<file path="src/rtl/asteroid_field_if.sv">
// Pixel-side and game-side signals of the asteroid field, grouped as one bundle.
// The slave modport is the asteroid_field block; master is whatever drives it.
interface asteroid_field_if #(
  parameter int N_AST   = 4,
  parameter int SPEED_W = 3
);
  logic [9:0]               hcount;
  logic [9:0]               vcount;
  logic                     frame_tick;
  logic                     pause;
  logic                     shield;
  logic [N_AST-1:0]         spawn_en;
  logic [10*N_AST-1:0]      lane_x;
  logic [SPEED_W*N_AST-1:0] speed;
  logic                     pixel_on;
  logic                     expl_on;
  logic [3:0]               score_inc;
  logic [3:0]               hit_inc;
  logic                     update_valid;
  logic [3:0]               active_cnt;

  modport slave (
    input  hcount, vcount, frame_tick, pause, shield, spawn_en, lane_x, speed,
    output pixel_on, expl_on, score_inc, hit_inc, update_valid, active_cnt
  );

  modport master (
    output hcount, vcount, frame_tick, pause, shield, spawn_en, lane_x, speed,
    input  pixel_on, expl_on, score_inc, hit_inc, update_valid, active_cnt
  );
endinterface

</file>
<file path="src/rtl/asteroid_field.sv">
// N_AST independent falling asteroids: per-channel IDLE/FALL/EXPLODE FSM, diamond
// and explosion-box rendering, and per-frame shield-kill / floor-impact reporting.
module asteroid_field #(
  parameter int N_AST       = 4,
  parameter int TOP_Y       = 35,
  parameter int FLOOR_Y     = 515,
  parameter int HALF_H      = 15,
  parameter int DEF_TOP     = 376,
  parameter int DEF_BOT     = 416,
  parameter int EXPL_FRAMES = 8,
  parameter int SPEED_W     = 3,
  parameter int EXPL_HALF   = 4
) (
  input  logic              clk,
  input  logic              reset,
  asteroid_field_if.slave   bus
);
  typedef enum logic [1:0] {IDLE, FALL, EXPLODE} state_t;

  localparam int TW = (EXPL_FRAMES > 1) ? $clog2(EXPL_FRAMES) : 1;
  localparam logic [TW-1:0] TLOAD = TW'(EXPL_FRAMES - 1);

  localparam logic [10:0] TOP      = 11'(TOP_Y);
  localparam logic [10:0] FLOOR    = 11'(FLOOR_Y);
  localparam logic [10:0] HH       = 11'(HALF_H);
  localparam logic [10:0] H2       = 11'(2 * HALF_H);
  localparam logic [10:0] DTOP     = 11'(DEF_TOP);
  localparam logic [10:0] DBOT     = 11'(DEF_BOT);
  localparam logic [10:0] CLAMP_Y  = 11'(FLOOR_Y - 1 - 2 * HALF_H);
  localparam logic [10:0] FLOOR_EY = 11'(FLOOR_Y - 1 - EXPL_HALF);

  localparam logic signed [11:0] S_H  = 12'(HALF_H);
  localparam logic signed [11:0] S_2H = 12'(2 * HALF_H);
  localparam logic signed [11:0] S_E  = 12'(EXPL_HALF);

  state_t             state_q [N_AST];
  state_t             state_d [N_AST];
  logic [9:0]         x_q     [N_AST];
  logic [9:0]         x_d     [N_AST];
  logic [SPEED_W-1:0] spd_q   [N_AST];
  logic [SPEED_W-1:0] spd_d   [N_AST];
  logic [10:0]        y_q     [N_AST];
  logic [10:0]        y_d     [N_AST];
  logic [10:0]        ey_q    [N_AST];
  logic [10:0]        ey_d    [N_AST];
  logic [TW-1:0]      tmr_q   [N_AST];
  logic [TW-1:0]      tmr_d   [N_AST];

  logic [10:0]        ny      [N_AST];
  logic [10:0]        bot     [N_AST];
  logic signed [11:0] dx      [N_AST];
  logic signed [11:0] dy      [N_AST];
  logic signed [11:0] edy     [N_AST];

  logic [N_AST-1:0]   fall_hit;
  logic [N_AST-1:0]   expl_hit;
  logic [3:0]         kills;
  logic [3:0]         impacts;
  logic [3:0]         busy_cnt;
  logic               tick;

  assign tick = bus.frame_tick & ~bus.pause;

  function automatic logic signed [11:0] abs12(input logic signed [11:0] v);
    return v[11] ? -v : v;
  endfunction

  always_comb begin
    for (int unsigned i = 0; i < N_AST; i++) begin
      ny[i]  = y_q[i] + 11'(spd_q[i]);
      bot[i] = ny[i] + H2;
      dx[i]  = {2'b00, bus.hcount} - {2'b00, x_q[i]};
      dy[i]  = {2'b00, bus.vcount} - {1'b0, y_q[i]};
      edy[i] = {2'b00, bus.vcount} - {1'b0, ey_q[i]};
    end
  end

  // Next-state logic for every channel; shield kill outranks floor impact.
  always_comb begin
    kills   = '0;
    impacts = '0;
    for (int unsigned i = 0; i < N_AST; i++) begin
      state_d[i] = state_q[i];
      x_d[i]     = x_q[i];
      spd_d[i]   = spd_q[i];
      y_d[i]     = y_q[i];
      ey_d[i]    = ey_q[i];
      tmr_d[i]   = tmr_q[i];
      if (tick) begin
        unique case (state_q[i])
          IDLE: begin
            if (bus.spawn_en[i]) begin
              state_d[i] = FALL;
              x_d[i]     = bus.lane_x[i*10 +: 10];
              spd_d[i]   = (bus.speed[i*SPEED_W +: SPEED_W] == '0) ? SPEED_W'(1)
                                                                    : bus.speed[i*SPEED_W +: SPEED_W];
              y_d[i]     = TOP;
            end
          end
          FALL: begin
            if (bus.shield && (ny[i] <= DBOT) && (bot[i] >= DTOP)) begin
              state_d[i] = EXPLODE;
              y_d[i]     = ny[i];
              ey_d[i]    = ny[i] + HH;
              tmr_d[i]   = TLOAD;
              if (kills != 4'(N_AST)) kills = kills + 4'd1;
            end else if (bot[i] >= FLOOR) begin
              state_d[i] = EXPLODE;
              y_d[i]     = CLAMP_Y;
              ey_d[i]    = FLOOR_EY;
              tmr_d[i]   = TLOAD;
              if (impacts != 4'(N_AST)) impacts = impacts + 4'd1;
            end else begin
              y_d[i] = ny[i];
            end
          end
          EXPLODE: begin
            if (tmr_q[i] == '0) begin
              state_d[i] = IDLE;
              y_d[i]     = TOP;
            end else begin
              tmr_d[i] = tmr_q[i] - 1'b1;
            end
          end
          default: state_d[i] = IDLE;
        endcase
      end
    end
  end

  // The column never changes after spawn, so x doubles as the explosion centre column.
  always_comb begin
    fall_hit = '0;
    expl_hit = '0;
    busy_cnt = '0;
    for (int unsigned i = 0; i < N_AST; i++) begin
      fall_hit[i] = (state_q[i] == FALL) && !dy[i][11] && (dy[i] <= S_2H) &&
                    (abs12(dx[i]) <= (S_H - abs12(dy[i] - S_H)));
      expl_hit[i] = (state_q[i] == EXPLODE) && (abs12(dx[i]) <= S_E) &&
                    (abs12(edy[i]) <= S_E);
      if (state_q[i] != IDLE) busy_cnt = busy_cnt + 4'd1;
    end
  end

  always_ff @(posedge clk or negedge reset) begin
    if (!reset) begin
      for (int unsigned i = 0; i < N_AST; i++) begin
        state_q[i] <= IDLE;
        x_q[i]     <= '0;
        spd_q[i]   <= '0;
        y_q[i]     <= TOP;
        ey_q[i]    <= '0;
        tmr_q[i]   <= '0;
      end
      bus.pixel_on     <= 1'b0;
      bus.expl_on      <= 1'b0;
      bus.score_inc    <= '0;
      bus.hit_inc      <= '0;
      bus.update_valid <= 1'b0;
      bus.active_cnt   <= '0;
    end else begin
      for (int unsigned i = 0; i < N_AST; i++) begin
        state_q[i] <= state_d[i];
        x_q[i]     <= x_d[i];
        spd_q[i]   <= spd_d[i];
        y_q[i]     <= y_d[i];
        ey_q[i]    <= ey_d[i];
        tmr_q[i]   <= tmr_d[i];
      end
      bus.pixel_on     <= |fall_hit;
      bus.expl_on      <= |expl_hit;
      bus.score_inc    <= tick ? kills : '0;
      bus.hit_inc      <= tick ? impacts : '0;
      bus.update_valid <= tick;
      bus.active_cnt   <= busy_cnt;
    end
  end
endmodule

</file>
<file path="src/flat_wrapper.sv">
// flat-port wrapper written by rule: the top's interface ports become plain ports
module asteroid_field_flat 
#(
  parameter int N_AST       = 4,
  parameter int TOP_Y       = 35,
  parameter int FLOOR_Y     = 515,
  parameter int HALF_H      = 15,
  parameter int DEF_TOP     = 376,
  parameter int DEF_BOT     = 416,
  parameter int EXPL_FRAMES = 8,
  parameter int SPEED_W     = 3,
  parameter int EXPL_HALF   = 4
)
  (clk, reset, bus_hcount, bus_vcount, bus_frame_tick, bus_pause, bus_shield, bus_spawn_en, bus_lane_x, bus_speed, bus_pixel_on, bus_expl_on, bus_score_inc, bus_hit_inc, bus_update_valid, bus_active_cnt);
  asteroid_field_if #(.N_AST(N_AST), .SPEED_W(SPEED_W)) bus_i ();
  input  logic clk;
  input  logic reset;
  input wire logic [$bits(bus_i.hcount)-1:0] bus_hcount;
  input wire logic [$bits(bus_i.vcount)-1:0] bus_vcount;
  input wire logic [$bits(bus_i.frame_tick)-1:0] bus_frame_tick;
  input wire logic [$bits(bus_i.pause)-1:0] bus_pause;
  input wire logic [$bits(bus_i.shield)-1:0] bus_shield;
  input wire logic [$bits(bus_i.spawn_en)-1:0] bus_spawn_en;
  input wire logic [$bits(bus_i.lane_x)-1:0] bus_lane_x;
  input wire logic [$bits(bus_i.speed)-1:0] bus_speed;
  output wire logic [$bits(bus_i.pixel_on)-1:0] bus_pixel_on;
  output wire logic [$bits(bus_i.expl_on)-1:0] bus_expl_on;
  output wire logic [$bits(bus_i.score_inc)-1:0] bus_score_inc;
  output wire logic [$bits(bus_i.hit_inc)-1:0] bus_hit_inc;
  output wire logic [$bits(bus_i.update_valid)-1:0] bus_update_valid;
  output wire logic [$bits(bus_i.active_cnt)-1:0] bus_active_cnt;
  assign bus_i.hcount = bus_hcount;
  assign bus_i.vcount = bus_vcount;
  assign bus_i.frame_tick = bus_frame_tick;
  assign bus_i.pause = bus_pause;
  assign bus_i.shield = bus_shield;
  assign bus_i.spawn_en = bus_spawn_en;
  assign bus_i.lane_x = bus_lane_x;
  assign bus_i.speed = bus_speed;
  assign bus_pixel_on = bus_i.pixel_on;
  assign bus_expl_on = bus_i.expl_on;
  assign bus_score_inc = bus_i.score_inc;
  assign bus_hit_inc = bus_i.hit_inc;
  assign bus_update_valid = bus_i.update_valid;
  assign bus_active_cnt = bus_i.active_cnt;
  asteroid_field #(.N_AST(N_AST), .TOP_Y(TOP_Y), .FLOOR_Y(FLOOR_Y), .HALF_H(HALF_H), .DEF_TOP(DEF_TOP), .DEF_BOT(DEF_BOT), .EXPL_FRAMES(EXPL_FRAMES), .SPEED_W(SPEED_W), .EXPL_HALF(EXPL_HALF)) u_core (.clk(clk), .reset(reset), .bus(bus_i));
endmodule
</file>
<file path="config.mk">
export PLATFORM = ihp-sg13g2
export DESIGN_NAME = asteroid_field_flat
export DESIGN_NICKNAME = d
export VERILOG_FILES = /design/src/rtl/asteroid_field_if.sv /design/src/rtl/asteroid_field.sv /design/src/flat_wrapper.sv
export SDC_FILE = /design/constraint.sdc
export NUM_CORES = 1
export LEC_CHECK = 0
export ABC_AREA = 1
export BUFFER_PORTS_ARGS = -buffer_cell sg13g2_buf_4
export CAP_MARGIN = 30
export CORE_UTILIZATION = 53
export CTS_BUF_LIST = sg13g2_buf_2 sg13g2_buf_4 sg13g2_buf_8
export DETAILED_ROUTE_END_ITERATION = 10
export PLACE_DENSITY = 0.71
export SETUP_SLACK_MARGIN = 0.2
export SYNTH_ARGS = -nofsm -noshare
export SYNTH_HDL_FRONTEND = slang
export SYNTH_SLANG_ARGS = --single-unit
</file>
<file path="constraint.sdc">
create_clock -name clk -period 3.21 [get_ports clk]
set_input_delay 0.321 -clock clk [delete_from_list [all_inputs] [get_ports clk]]
set_output_delay 0.321 -clock clk [all_outputs]
set_load 0.01 [all_outputs]
</file>
==> summary.md, run 1 <==
| Metric | Value |
|---|---|
| # IOs | `96` |
| Post-Layout Cell Count | `2587` |
| Clk sinks | `160` |
| Vias in the first global route | `~15000` |
| Initial DRC Count | `951` |
| Chip Width | `266 um` |
| Vias per std cell | `5.89` |
| VDD IR max | `0.0257 V` |
| Final Hold Fails | `0` |
| Avg Inst Size Synth | `11.6 um2` |
| Reg clk slew, reported paths | `0.03 ns` |
| Failing checks | `fanout limit` |
| Gr usage total | `0.113` |
| Hold WC Path Type | `input pin to flip-flop` |
| Most frequent cells in the layout | `nand2_1 (490), inv_1 (332), nor2_1 (301)` |
| Metal2 WL | `31900 um` |
| Sequential area share after synthesis | `0.277` |
| Die H | `266 um` |
| Pin slew with the least headroom to its limit | `0.365 ns` |
| Core Util, Final | `0.582` |
| Total wire length | `a little over 60000 um` |
| Dpl hpwl | `49900 um` |
| Share of layout cells above drive strength 1 | `0.115` |
| Antenna-violating nets left | `0` |
| Setup-failing EPs final | `0` |
| Synth area leaders | `dfrbpq_1 (28%), nand2_1 (13%), xnor2_1 (8.8%)` |
| Fin. max-slew vios | `0` |
| IO buf count | `92` |
| Post-Syn Instances | `2448` |
| Synthesis warning total | `1` |
| CTS H-Tree Depth | `5` |
| Routability cong. | `0.495` |
| DR WL Metal4 | `roughly 3200 um` |
| Layout area overhead | `7.61%` |
| Yosys top cell by area | `dfrbpq_1` |
| Critical path required time | `3.39 ns` |
| Critical Path Start Type | `flip-flop` |
| Max-Cap Viols | `0` |
| Clk Latency, worst-skew pair | `0.31 ns` |
| Rows | `60` |
| CP Class | `flip-flop to flip-flop` |
| Setup TNS | `0 ns` |
| Core area | `52300 um2` |
| DR vias | `15235` |
| Num CTS Buffers | `a little under 50` |
| Placed Cells | `2522` |
| DRC | `0` |
| Antenna cells | `0` |
| Fmax | `353 MHz` |
| WL Metal3 | `~26000 um` |
| CTS Hold Bufs | `0` |
| Worst EP arrival | `3.02 ns` |
| Mapped cell area | `28300 um2` |
| Relative slew slack | `0.854` |
| Power per cell area | `between 400 and 500 nW/um2` |
| Register bit count reported by yosys | `160` |
| Register-to-Register Setup Slack | `0.37 ns` |
| Taps Inserted | `0` |
| Drt wl/cell | `23.7 um` |
| Crit path max fanout | `8` |
| Post-synth top area share | `0.277` |
| Max-fanout violation count | `1` |
| Overall Power | `13.5 mW` |
| Post-synth cell types | `38` |
| Starting Density | `0.541` |
| Commonest non-fill, non-tap cell in the layout | `nand2_1` |
| Root Driver | `buf_8` |
| Final Cycle Share | `0.883` |
| Largest net degree at the start of global routing | `17` |
| Final #Nets | `roughly 2700` |
| Final clock skew | `0.0150 ns` |
| First-pass GRT wire length | `94800 um` |
| Tmin final | `2.84 ns` |
| Die area | `70700 um2` |
| CTS tree | `done` |
| CP endpoint kind | `flip-flop` |
| LEAKAGE | `1500 nW` |
| Total grt overflow | `0` |
| First-pass DRT Iterations | `5` |
| Status | `complete, but fails checks` |
| RSZ-0062 raised after global routing | `true` |
| Clock buffer depth | `3` |
| Initial antenna violation count | `0` |
cells by family after synthesis:
kind of cell / share of synthesized area
compound gates: 0.107
xor+xnor: 0.131
buf+inv: 0.112
flops: 0.277
mux: 0.0167
other cells: 0.000257
simple gates: 0.356
registers in the layout (all words and copies together), names as in the netlist, 3 cells and up:
register,flops
u_core.x_q,40
u_core.spd_q,12
u_core.bus.score_inc,3
u_core.bus.hit_inc,3
u_core.bus.active_cnt,3
u_core.y_q,40
u_core.tmr_q,12
u_core.state_q,8
u_core.ey_q,36
cell usage after synthesis, drive strengths merged:
cell type and n:
nand4 19, a21o 11, buf 93, nor2 335, and2 6, dfrbpq 160
a221oi 3, tielo 1, nand3 146, nor2b 54, and3 2, inv 361
nand3b 11, nor3 20, o21ai 162, nor4 11, nand2b 83, nand2 544
a22oi 22, xor2 84, a21oi 117, and4 1, mux2 26, xnor2 171
or2 5
critical path, stage by stage, from the launching register on:
cell      delay (ns)
dfrbpq_1        0.22
xnor2_1         0.14
nand2_2         0.06
inv_1           0.04
a21oi_1         0.05
o21ai_1         0.11
buf_2           0.12
nand2_2         0.07
nor2_1          0.07
inv_1           0.06
nor2_2          0.07
inv_2           0.05
nor2_2          0.07
inv_2           0.04
nor2_1          0.10
xnor2_1         0.15
inv_2           0.06
nor2_1          0.09
xnor2_1         0.16
a21oi_2         0.15
nand2_1         0.08
nand2_1         0.08
nor2_1          0.29
buf_2           0.20
nand3b_1        0.10
o21ai_1         0.05
through the flow:
step | instance area [um2] | hold WS (ns) | worst slack, ns
6_report | 30400 | 0.196 | 0.375
5_1_grt | 30400 | 0.161 | 0.140
4_1_cts | 30200 | 0.168 | 0.215
3_5_place_dp | 29100 | 0.296 | 0.0940
3_3_place_gp | 29100 | 0.291 | 0.217
2_1_floorplan | 28300 | 0.274 | 0.598
layout make-up:
| class | instances | area [um2] |
|---|---|---|
| Clock buffer | 49 | 1160 |
| Fill cell | 3050 | 21800 |
| Inverter | 361 | 2070 |
| Multi-Input combinational cell | 1833 | 17300 |
| Sequential cell | 160 | 7840 |
| Tie cell | 3 | 21.8 |
| Timing Repair Buffer | 181 | 2020 |
worst paths after layout:
check,startpoint,to,cells after the start
worst max-delay path,u_core.y_q[23],u_core.ey_q[22],25
worst min-delay path,bus_lane_x[22],u_core.x_q[12],3
worst max register to register,u_core.y_q[23],u_core.ey_q[22],25
worst min register to register,u_core.ey_q[41],u_core.ey_q[41],2
max in group asynchronous,reset,u_core.y_q[14],5
min in group asynchronous,reset,u_core.y_q[23],1
power breakdown:
part	switching, mW	internal, mW
logic	4.52	3.03
registers	0.401	3.72
clock network	0.688	1.12
layer usage:
metal	track usage	part of all wire
Metal3	0.181	0.43
Metal2	0.277	0.52
Metal5	0	0.0019
Metal4	0.00518	0.052
what timing repair did:
item                       in CTS  in global routing
setup endpoints to repair       0                 69
setup buffers                   0                 16
gates resized for setup         0                 22
(Power assumes the default switching activity.)
==> run 2: changes to the inputs <==
--- a/config.mk
+++ b/config.mk
@@ -10,2 +10,3 @@
 export CAP_MARGIN = 30
+export CORE_ASPECT_RATIO = 1.4
 export CORE_UTILIZATION = 53
@@ -13,3 +14,3 @@
 export DETAILED_ROUTE_END_ITERATION = 10
-export PLACE_DENSITY = 0.71
+export PLACE_DENSITY = 0.74
 export SETUP_SLACK_MARGIN = 0.2
==> constraint.sdc (replaced) <==
create_clock -name clk -period 2.42 [get_ports clk]
set_input_delay 0.242 -clock clk [delete_from_list [all_inputs] [get_ports clk]]
set_output_delay 0.242 -clock clk [all_outputs]
set_load 0.1 [all_outputs]
==> summary.md, run 2 (synthesis gave the netlist of run 1 again) <==
| Metric | Value |
|---|---|
| Status | `complete, but fails checks` |
| Failing checks | `fanout limit, setup timing` |
| RSZ-0062 raised after global routing | `true` |
| Clk sinks | `160 (unchanged)` |
| Initial antenna violation count | `0 (unchanged)` |
| RR Startpoint | `u_core.spd_q[4]` |
| Hold WC Path Type | `input pin to flip-flop` |
| DRC | `0 (unchanged)` |
| Max-Cap Viols | `0 (unchanged)` |
| Final clock skew | `0.00997 ns (-0.00502 ns)` |
| Final Hold Fails | `0 (unchanged)` |
| Rows | `71 (+18%)` |
| Vias in the first global route | `16977 (+16%)` |
| Final #Nets | `3315 (+24%)` |
| Reg2reg path depth | `26 (+4.0%)` |
| Starting Density | `0.541 (about the same)` |
| Antenna cells | `0 (unchanged)` |
| Register-to-Register Setup Slack | `-0.24 ns (-0.62 ns)` |
| Taps Inserted | `0 (unchanged)` |
| Final WS setup | `-0.240 ns (-0.615 ns)` |
| CTS Hold Bufs | `0 (unchanged)` |
| Pin slew with the least headroom to its limit | `0.479 ns (+0.114 ns)` |
| CP Class | `flip-flop to flip-flop` |
| Chip Width | `230 um (-13%)` |
| Dpl ws | `-0.333 ns (-0.427 ns)` |
| CTS H-Tree Depth | `5 (unchanged)` |
| Root Driver | `buf_8` |
| Num CTS Buffers | `49 (unchanged)` |
| Biggest regs | `u_core.x_q (40), u_core.y_q (40), u_core.ey_q (36)` |
| Power per cell area | `560 nW/um2 (+26%)` |
| Final Cycle Share | `1.10 (+0.216)` |
| Share of layout cells above drive strength 1 | `0.176 (+0.0616)` |
| Most frequent cells in the layout | `buf_1 (621), nand2_1 (441), inv_1 (311)` |
| Setup TNS | `-10.65 ns (-10.65 ns)` |
| Critical path required time | `2.62 ns (-0.77 ns)` |
| # fillers | `2616 (-14%)` |
| Critical Path Start Type | `flip-flop` |
| Initial DRC Count | `1594 (+68%)` |
| Gr usage total | `0.130 (+0.0170)` |
| Setup-failing EPs final | `99 (+99)` |
| Vias per std cell | `5.77 (-2.1%)` |
| Clk Latency, worst-skew pair | `0.32 ns (about the same)` |
| Largest net degree at the start of global routing | `17 (unchanged)` |
| Die area | `71000 um2 (+0.32%)` |
| LEAKAGE | `1210 nW (-19%)` |
| # IOs | `96 (unchanged)` |
| Post-Layout Cell Count | `3232 (+25%)` |
| First-pass GRT wire length | `109000 um (+15%)` |
| Dpl hpwl | `55400 um (+11%)` |
| Tmin final | `2.66 ns (-0.175 ns)` |
| Clock buffer depth | `3 (unchanged)` |
| Fmax | `376 MHz (+6.6%)` |
| Relative slew slack | `0.809 (-0.0454)` |
| Layout area overhead | `30.2%` |
| Reg clk slew, reported paths | `0.03 ns (about the same)` |
| First-pass DRT Iterations | `5 (unchanged)` |
| IO buf count | `92 (unchanged)` |
| Die H | `308 um (+16%)` |
| Overall Power | `20.6 mW (+53%)` |
| Commonest non-fill, non-tap cell in the layout | `buf_1` |
| Routability cong. | `0.486 (-1.9%)` |
| Core Util, Final | `0.704 (+0.121)` |
| Drt wl/cell | `22.6 um (-4.4%)` |
| Placed Cells | `2992 (+19%)` |
| Max-fanout violation count | `1 (unchanged)` |
| Total wire length | `73100 um (+19%)` |
| CP startpoint | `u_core.spd_q[4]` |
| Core area | `52300 um2 (about the same)` |
| Antenna-violating nets left | `0 (unchanged)` |
| Reg-to-reg endpoint | `u_core.ey_q[13]` |
| Worst hold path cell count | `3 (unchanged)` |
| DR vias | `18634 (+22%)` |
| Total grt overflow | `0 (unchanged)` |
| Worst EP arrival | `2.86 ns (-0.16 ns)` |
| Min-Delay Endpoint | `u_core.x_q[15]` |
| CTS tree | `done` |
| VDD IR max | `0.0241 V (-6.3%)` |
| Crit path max fanout | `5 (-3)` |
| Fin. max-slew vios | `0 (unchanged)` |
| Hold Startpoint | `bus_lane_x[25]` |
| CP endpoint kind | `flip-flop` |
-- run 2: worst max-delay path by stage --
| stage | to | slack, ns | cells past startpoint |
|---|---|---|---|
| 3_5_place_dp | u_core.bus.pixel_on | -0.33 | 30 |
| 6_report | u_core.ey_q[13] | -0.24 | 26 |
| 2_1_floorplan | u_core.bus.pixel_on | -0.09 | 28 |
| 4_1_cts | u_core.bus.hit_inc[1] | -0.11 | 27 |
| 3_3_place_gp | u_core.bus.pixel_on | -0.25 | 29 |
| 5_1_grt | u_core.bus.hit_inc[1] | -0.43 | 26 |
-- run 2: critical path: stages, from the launching register on --
cell and delay (ns):
dfrbpq_2 0.20, xnor2_1 0.11, nand2_1 0.07, o21ai_1 0.06, a21oi_2 0.10, nor2_2 0.09, inv_2 0.04, nor2_2 0.09
buf_1 0.11, xnor2_1 0.18, inv_4 0.06, nor2_2 0.07, inv_2 0.04, nor2_2 0.11, a21oi_2 0.10, nand2b_1 0.12
a21oi_1 0.09, nand2b_1 0.09, nand2_2 0.10, buf_8 0.11, a21oi_2 0.09, nand2_2 0.13, buf_2 0.12, buf_8 0.08
buf_1 0.07, nor2_2 0.06, a21oi_2 0.04
-- run 2: repair_timing --
item	in CTS	in global routing
setup buffers	115	76
resized for setup	148	115
pin swaps	62	85
endpoints found under the hold margin	0	0
endpoints found under the setup margin	121	155
-- run 2: power breakdown --
group / internal (mW) / switching (mW)
Combinational: 5.57 / 7.23
Sequential: 4.95 / 0.511
Clock: 1.48 / 0.857
Total: 12.0 / 8.60
-- run 2: metrics by stage --
step | instance area, um2 | hold slack, ns
after global placement | 32900 | 0.292
final | 36800 | 0.0903
after detailed placement | 32900 | 0.294
after CTS | 35700 | 0.0533
after floorplan | 28500 | 0.274
after global routing | 36800 | 0.0439
-- run 2: final cells by class --
cell class / count / area (um2) / share of cell area
Inverter: 361 / 2140 / 0.0580
Timing Repair Buffer: 826 / 7710 / 0.210
Multi-Input combinational cell: 1833 / 17900 / 0.487
Clock buffer: 49 / 1160 / 0.0314
Sequential cell: 160 / 7860 / 0.214
Tie cell: 3 / 21.8 / 0.000592
-- run 2: metal layers --
metal | GRT usage | wire, um
Metal3 | 0.177 | 26700
Metal5 | 0 | 56
Metal2 | 0.353 | 38300
Metal4 | 0.00986 | 8000
==> run 3: changes to the inputs <==
Settings changed: CAP_MARGIN 30 to unset, PLACE_DENSITY 0.74 to 0.71.
Clock period 2.42 ns to 2.9 ns, I/O delays scaled along.
==> summary.md, run 3 (synthesis gave the netlist of run 1 again) <==
| Metric | Value |
|---|---|
| Status | `complete, but fails checks` |
| Failing checks | `fanout limit` |
| Final Cycle Share | `0.929 (-0.170)` |
| Largest net degree at the start of global routing | `17 (unchanged)` |
| # IOs | `96 (unchanged)` |
| LEAKAGE | `1410 nW (+16%)` |
| Total grt overflow | `0 (unchanged)` |
| Final #Nets | `2836 (-14%)` |
| DR vias | `15887 (-15%)` |
| Critical path's top delay family | `simple AND/OR/NAND/NOR gates` |
| Register area | `7860 um2 (about the same)` |
| Antenna-violating nets left | `0 (unchanged)` |
| Placed Cells | `2597 (-13%)` |
| Chip Width | `230 um (unchanged)` |
| Setup-failing EPs final | `0 (-100%)` |
| Critical path buffers and inverters | `5 (-3)` |
| CTS tree | `done` |
| Final clock skew | `0.00888 ns (-0.00109 ns)` |
| CTS Hold Bufs | `0 (unchanged)` |
| Critical Path Start Type | `flip-flop` |
| Pin slew with the least headroom to its limit | `0.367 ns (-0.112 ns)` |
| Multi-input gate area in the final layout | `17600 um2 (-1.6%)` |
| Hold Startpoint | `bus_lane_x[1]` |
| Total wire length | `63800 um (-13%)` |
| Initial antenna violation count | `0 (unchanged)` |
| VDD IR max | `0.0172 V (-29%)` |
| Max-Cap Viols | `0 (unchanged)` |
| CTS H-Tree Depth | `5 (unchanged)` |
| Routing usage on Metal2 | `0.294 (-0.0584)` |
| Gr usage total | `0.115 (-0.0157)` |
| Taps Inserted | `0 (unchanged)` |
| Die area | `71000 um2 (unchanged)` |
| Metal3 global-route usage | `0.171 (-0.00572)` |
| Vias per std cell | `5.77 (about the same)` |
| Clk sinks | `160 (unchanged)` |
| Die H | `308 um (unchanged)` |
| Worst hold slack | `0.153 ns (+0.0623 ns)` |
| Fmax | `371 MHz (-1.2%)` |
| Slowest-stage cell, CP | `dfrbpq_2` |
| Most frequent cells in the layout | `nand2_1 (454), inv_1 (322), nor2_1 (279)` |
| Commonest non-fill, non-tap cell in the layout | `nand2_1` |
| Max-fanout violation count | `1 (unchanged)` |
| Tmin final | `2.69 ns (+0.0337 ns)` |
| Crit path max fanout | `7 (+2)` |
| Routability cong. | `0.477 (-1.9%)` |
| Clk Latency, worst-skew pair | `0.32 ns (about the same)` |
| Root Driver | `buf_8` |
| RR Startpoint | `u_core.y_q[34]` |
| Relative slew slack | `0.854 (+0.0445)` |
| # fillers | `3007 (+15%)` |
| Layout area overhead | `13.9%` |
| Vias in the first global route | `14738 (-13%)` |
| Reg-to-reg endpoint | `u_core.bus.pixel_on` |
| Final Hold Fails | `0 (unchanged)` |
| Starting Density | `0.541 (unchanged)` |
| First-pass DRT Iterations | `5 (unchanged)` |
| RSZ-0062 raised after global routing | `true` |
| First-pass GRT wire length | `94700 um (-13%)` |
| Top cell by count, worst path | `nand2_2` |
| CP endpoint kind | `flip-flop` |
| CP Class | `flip-flop to flip-flop` |
| Worst hold path cell count | `3 (unchanged)` |
| Dpl hpwl | `50900 um (-8.3%)` |
| Reg2reg path depth | `31 (+19%)` |
| Antenna cells | `0 (unchanged)` |
| GR peak layer | `Metal2` |
| Rows | `71 (unchanged)` |
| IO buf count | `92 (unchanged)` |
| Critical path required time | `3.09 ns (+0.47 ns)` |
| Hold WC Path Type | `input pin to flip-flop` |
| Metal4 usage | `0.00520 (-0.00466)` |
| DRC | `0 (unchanged)` |
| Drt wl/cell | `23.2 um (+2.6%)` |
| Core area | `52300 um2 (unchanged)` |
| Core Util, Final | `0.616 (-0.0879)` |
| Fin. max-slew vios | `0 (unchanged)` |
| Clock buffer depth | `3 (unchanged)` |
| Min-Delay Endpoint | `u_core.x_q[31]` |
| Num CTS Buffers | `49 (unchanged)` |
| Crit path largest cell delay | `0.21 ns (about the same)` |
| Share of layout cells above drive strength 1 | `0.154 (-0.0220)` |
| Initial DRC Count | `1020 (-36%)` |
| Post-Layout Cell Count | `2753 (-15%)` |
| Biggest regs | `u_core.x_q (40), u_core.y_q (40), u_core.ey_q (36)` |
| Setup TNS | `0 ns (+10.65 ns)` |
| Power per cell area | `486 nW/um2 (-13%)` |
| Register-to-Register Setup Slack | `0.21 ns (+0.45 ns)` |
| Reg clk slew, reported paths | `0.03 ns (about the same)` |
| Worst EP arrival | `2.89 ns (+0.03 ns)` |
-- run 3: changes by cell type in the layout (fill, tap and decap cells not counted), moves of 11 or more --
cell     delta
buf_8      -26
a21oi_1    +23
nor2_2     -22
nand2_1    +13
nand2_2    -13
buf_1     -412
nor2_1     +22
buf_2      -35
a21oi_2    -23
inv_1      +11
-- run 3: layer usage --
layer	vias up	wire length, um
Metal5	-	38
Metal4	2	4380
Metal3	517	25200
Metal2	7030	34200
Metal1	8338	-
-- run 3: final cells by class --
| type | count | share of cell area |
|---|---|---|
| clock buffer | 49 | 0.0359 |
| inverter | 361 | 0.0649 |
| multi-input combinational | 1833 | 0.547 |
| sequential | 160 | 0.244 |
| tie | 3 | 0.000676 |
| timing repair buffer | 347 | 0.107 |
-- run 3: timing repair --
item / in CTS / in global routing
setup buffers: 15 / 92
setup endpoints to repair: 57 / 109
gates resized for setup: 7 / 132
hold endpoints to repair: 0 / 0
pin swaps: 14 / 94
-- run 3: worst max path at each step --
stage / start / to / slack (ns) / cells after the start
after floorplan: bus_vcount[1] / u_core.bus.pixel_on / 0.32 / 27
after global placement: bus_vcount[1] / u_core.bus.pixel_on / 0.006 / 29
after CTS: u_core.y_q[34] / u_core.bus.score_inc[0] / 0.20 / 25
after detailed placement: bus_vcount[1] / u_core.bus.pixel_on / -0.1 / 29
after global routing: u_core.y_q[34] / u_core.bus.score_inc[0] / -0.03 / 24
final: u_core.y_q[34] / u_core.bus.pixel_on / 0.21 / 31
-- run 3: worst min-delay path: cells and delay by family --
kind | cells | cell delay, ns
AOI/OAI and AO/OA | 1 | 0.03
buffers and inverters | 1 | 0.06
and+or+nand+nor | 1 | 0.06
-- run 3: power breakdown --
group          internal (mW)  switching, mW  total (mW)
logic                   3.74           5.39        9.13
clock network           1.24          0.726        1.96
registers               4.13          0.425        4.56
total                   9.10           6.54        15.6
-- run 3: per-stage QoR --
step           cell area, um2  setup slack (ns)  power [mW]
3_5_place_dp            29700           -0.0969        13.0
4_1_cts                 31000             0.200        15.0
3_3_place_gp            29700           0.00568        12.8
2_1_floorplan           28300             0.319        11.3
5_1_grt                 32200           -0.0265        16.9
6_report                32200             0.206        15.6
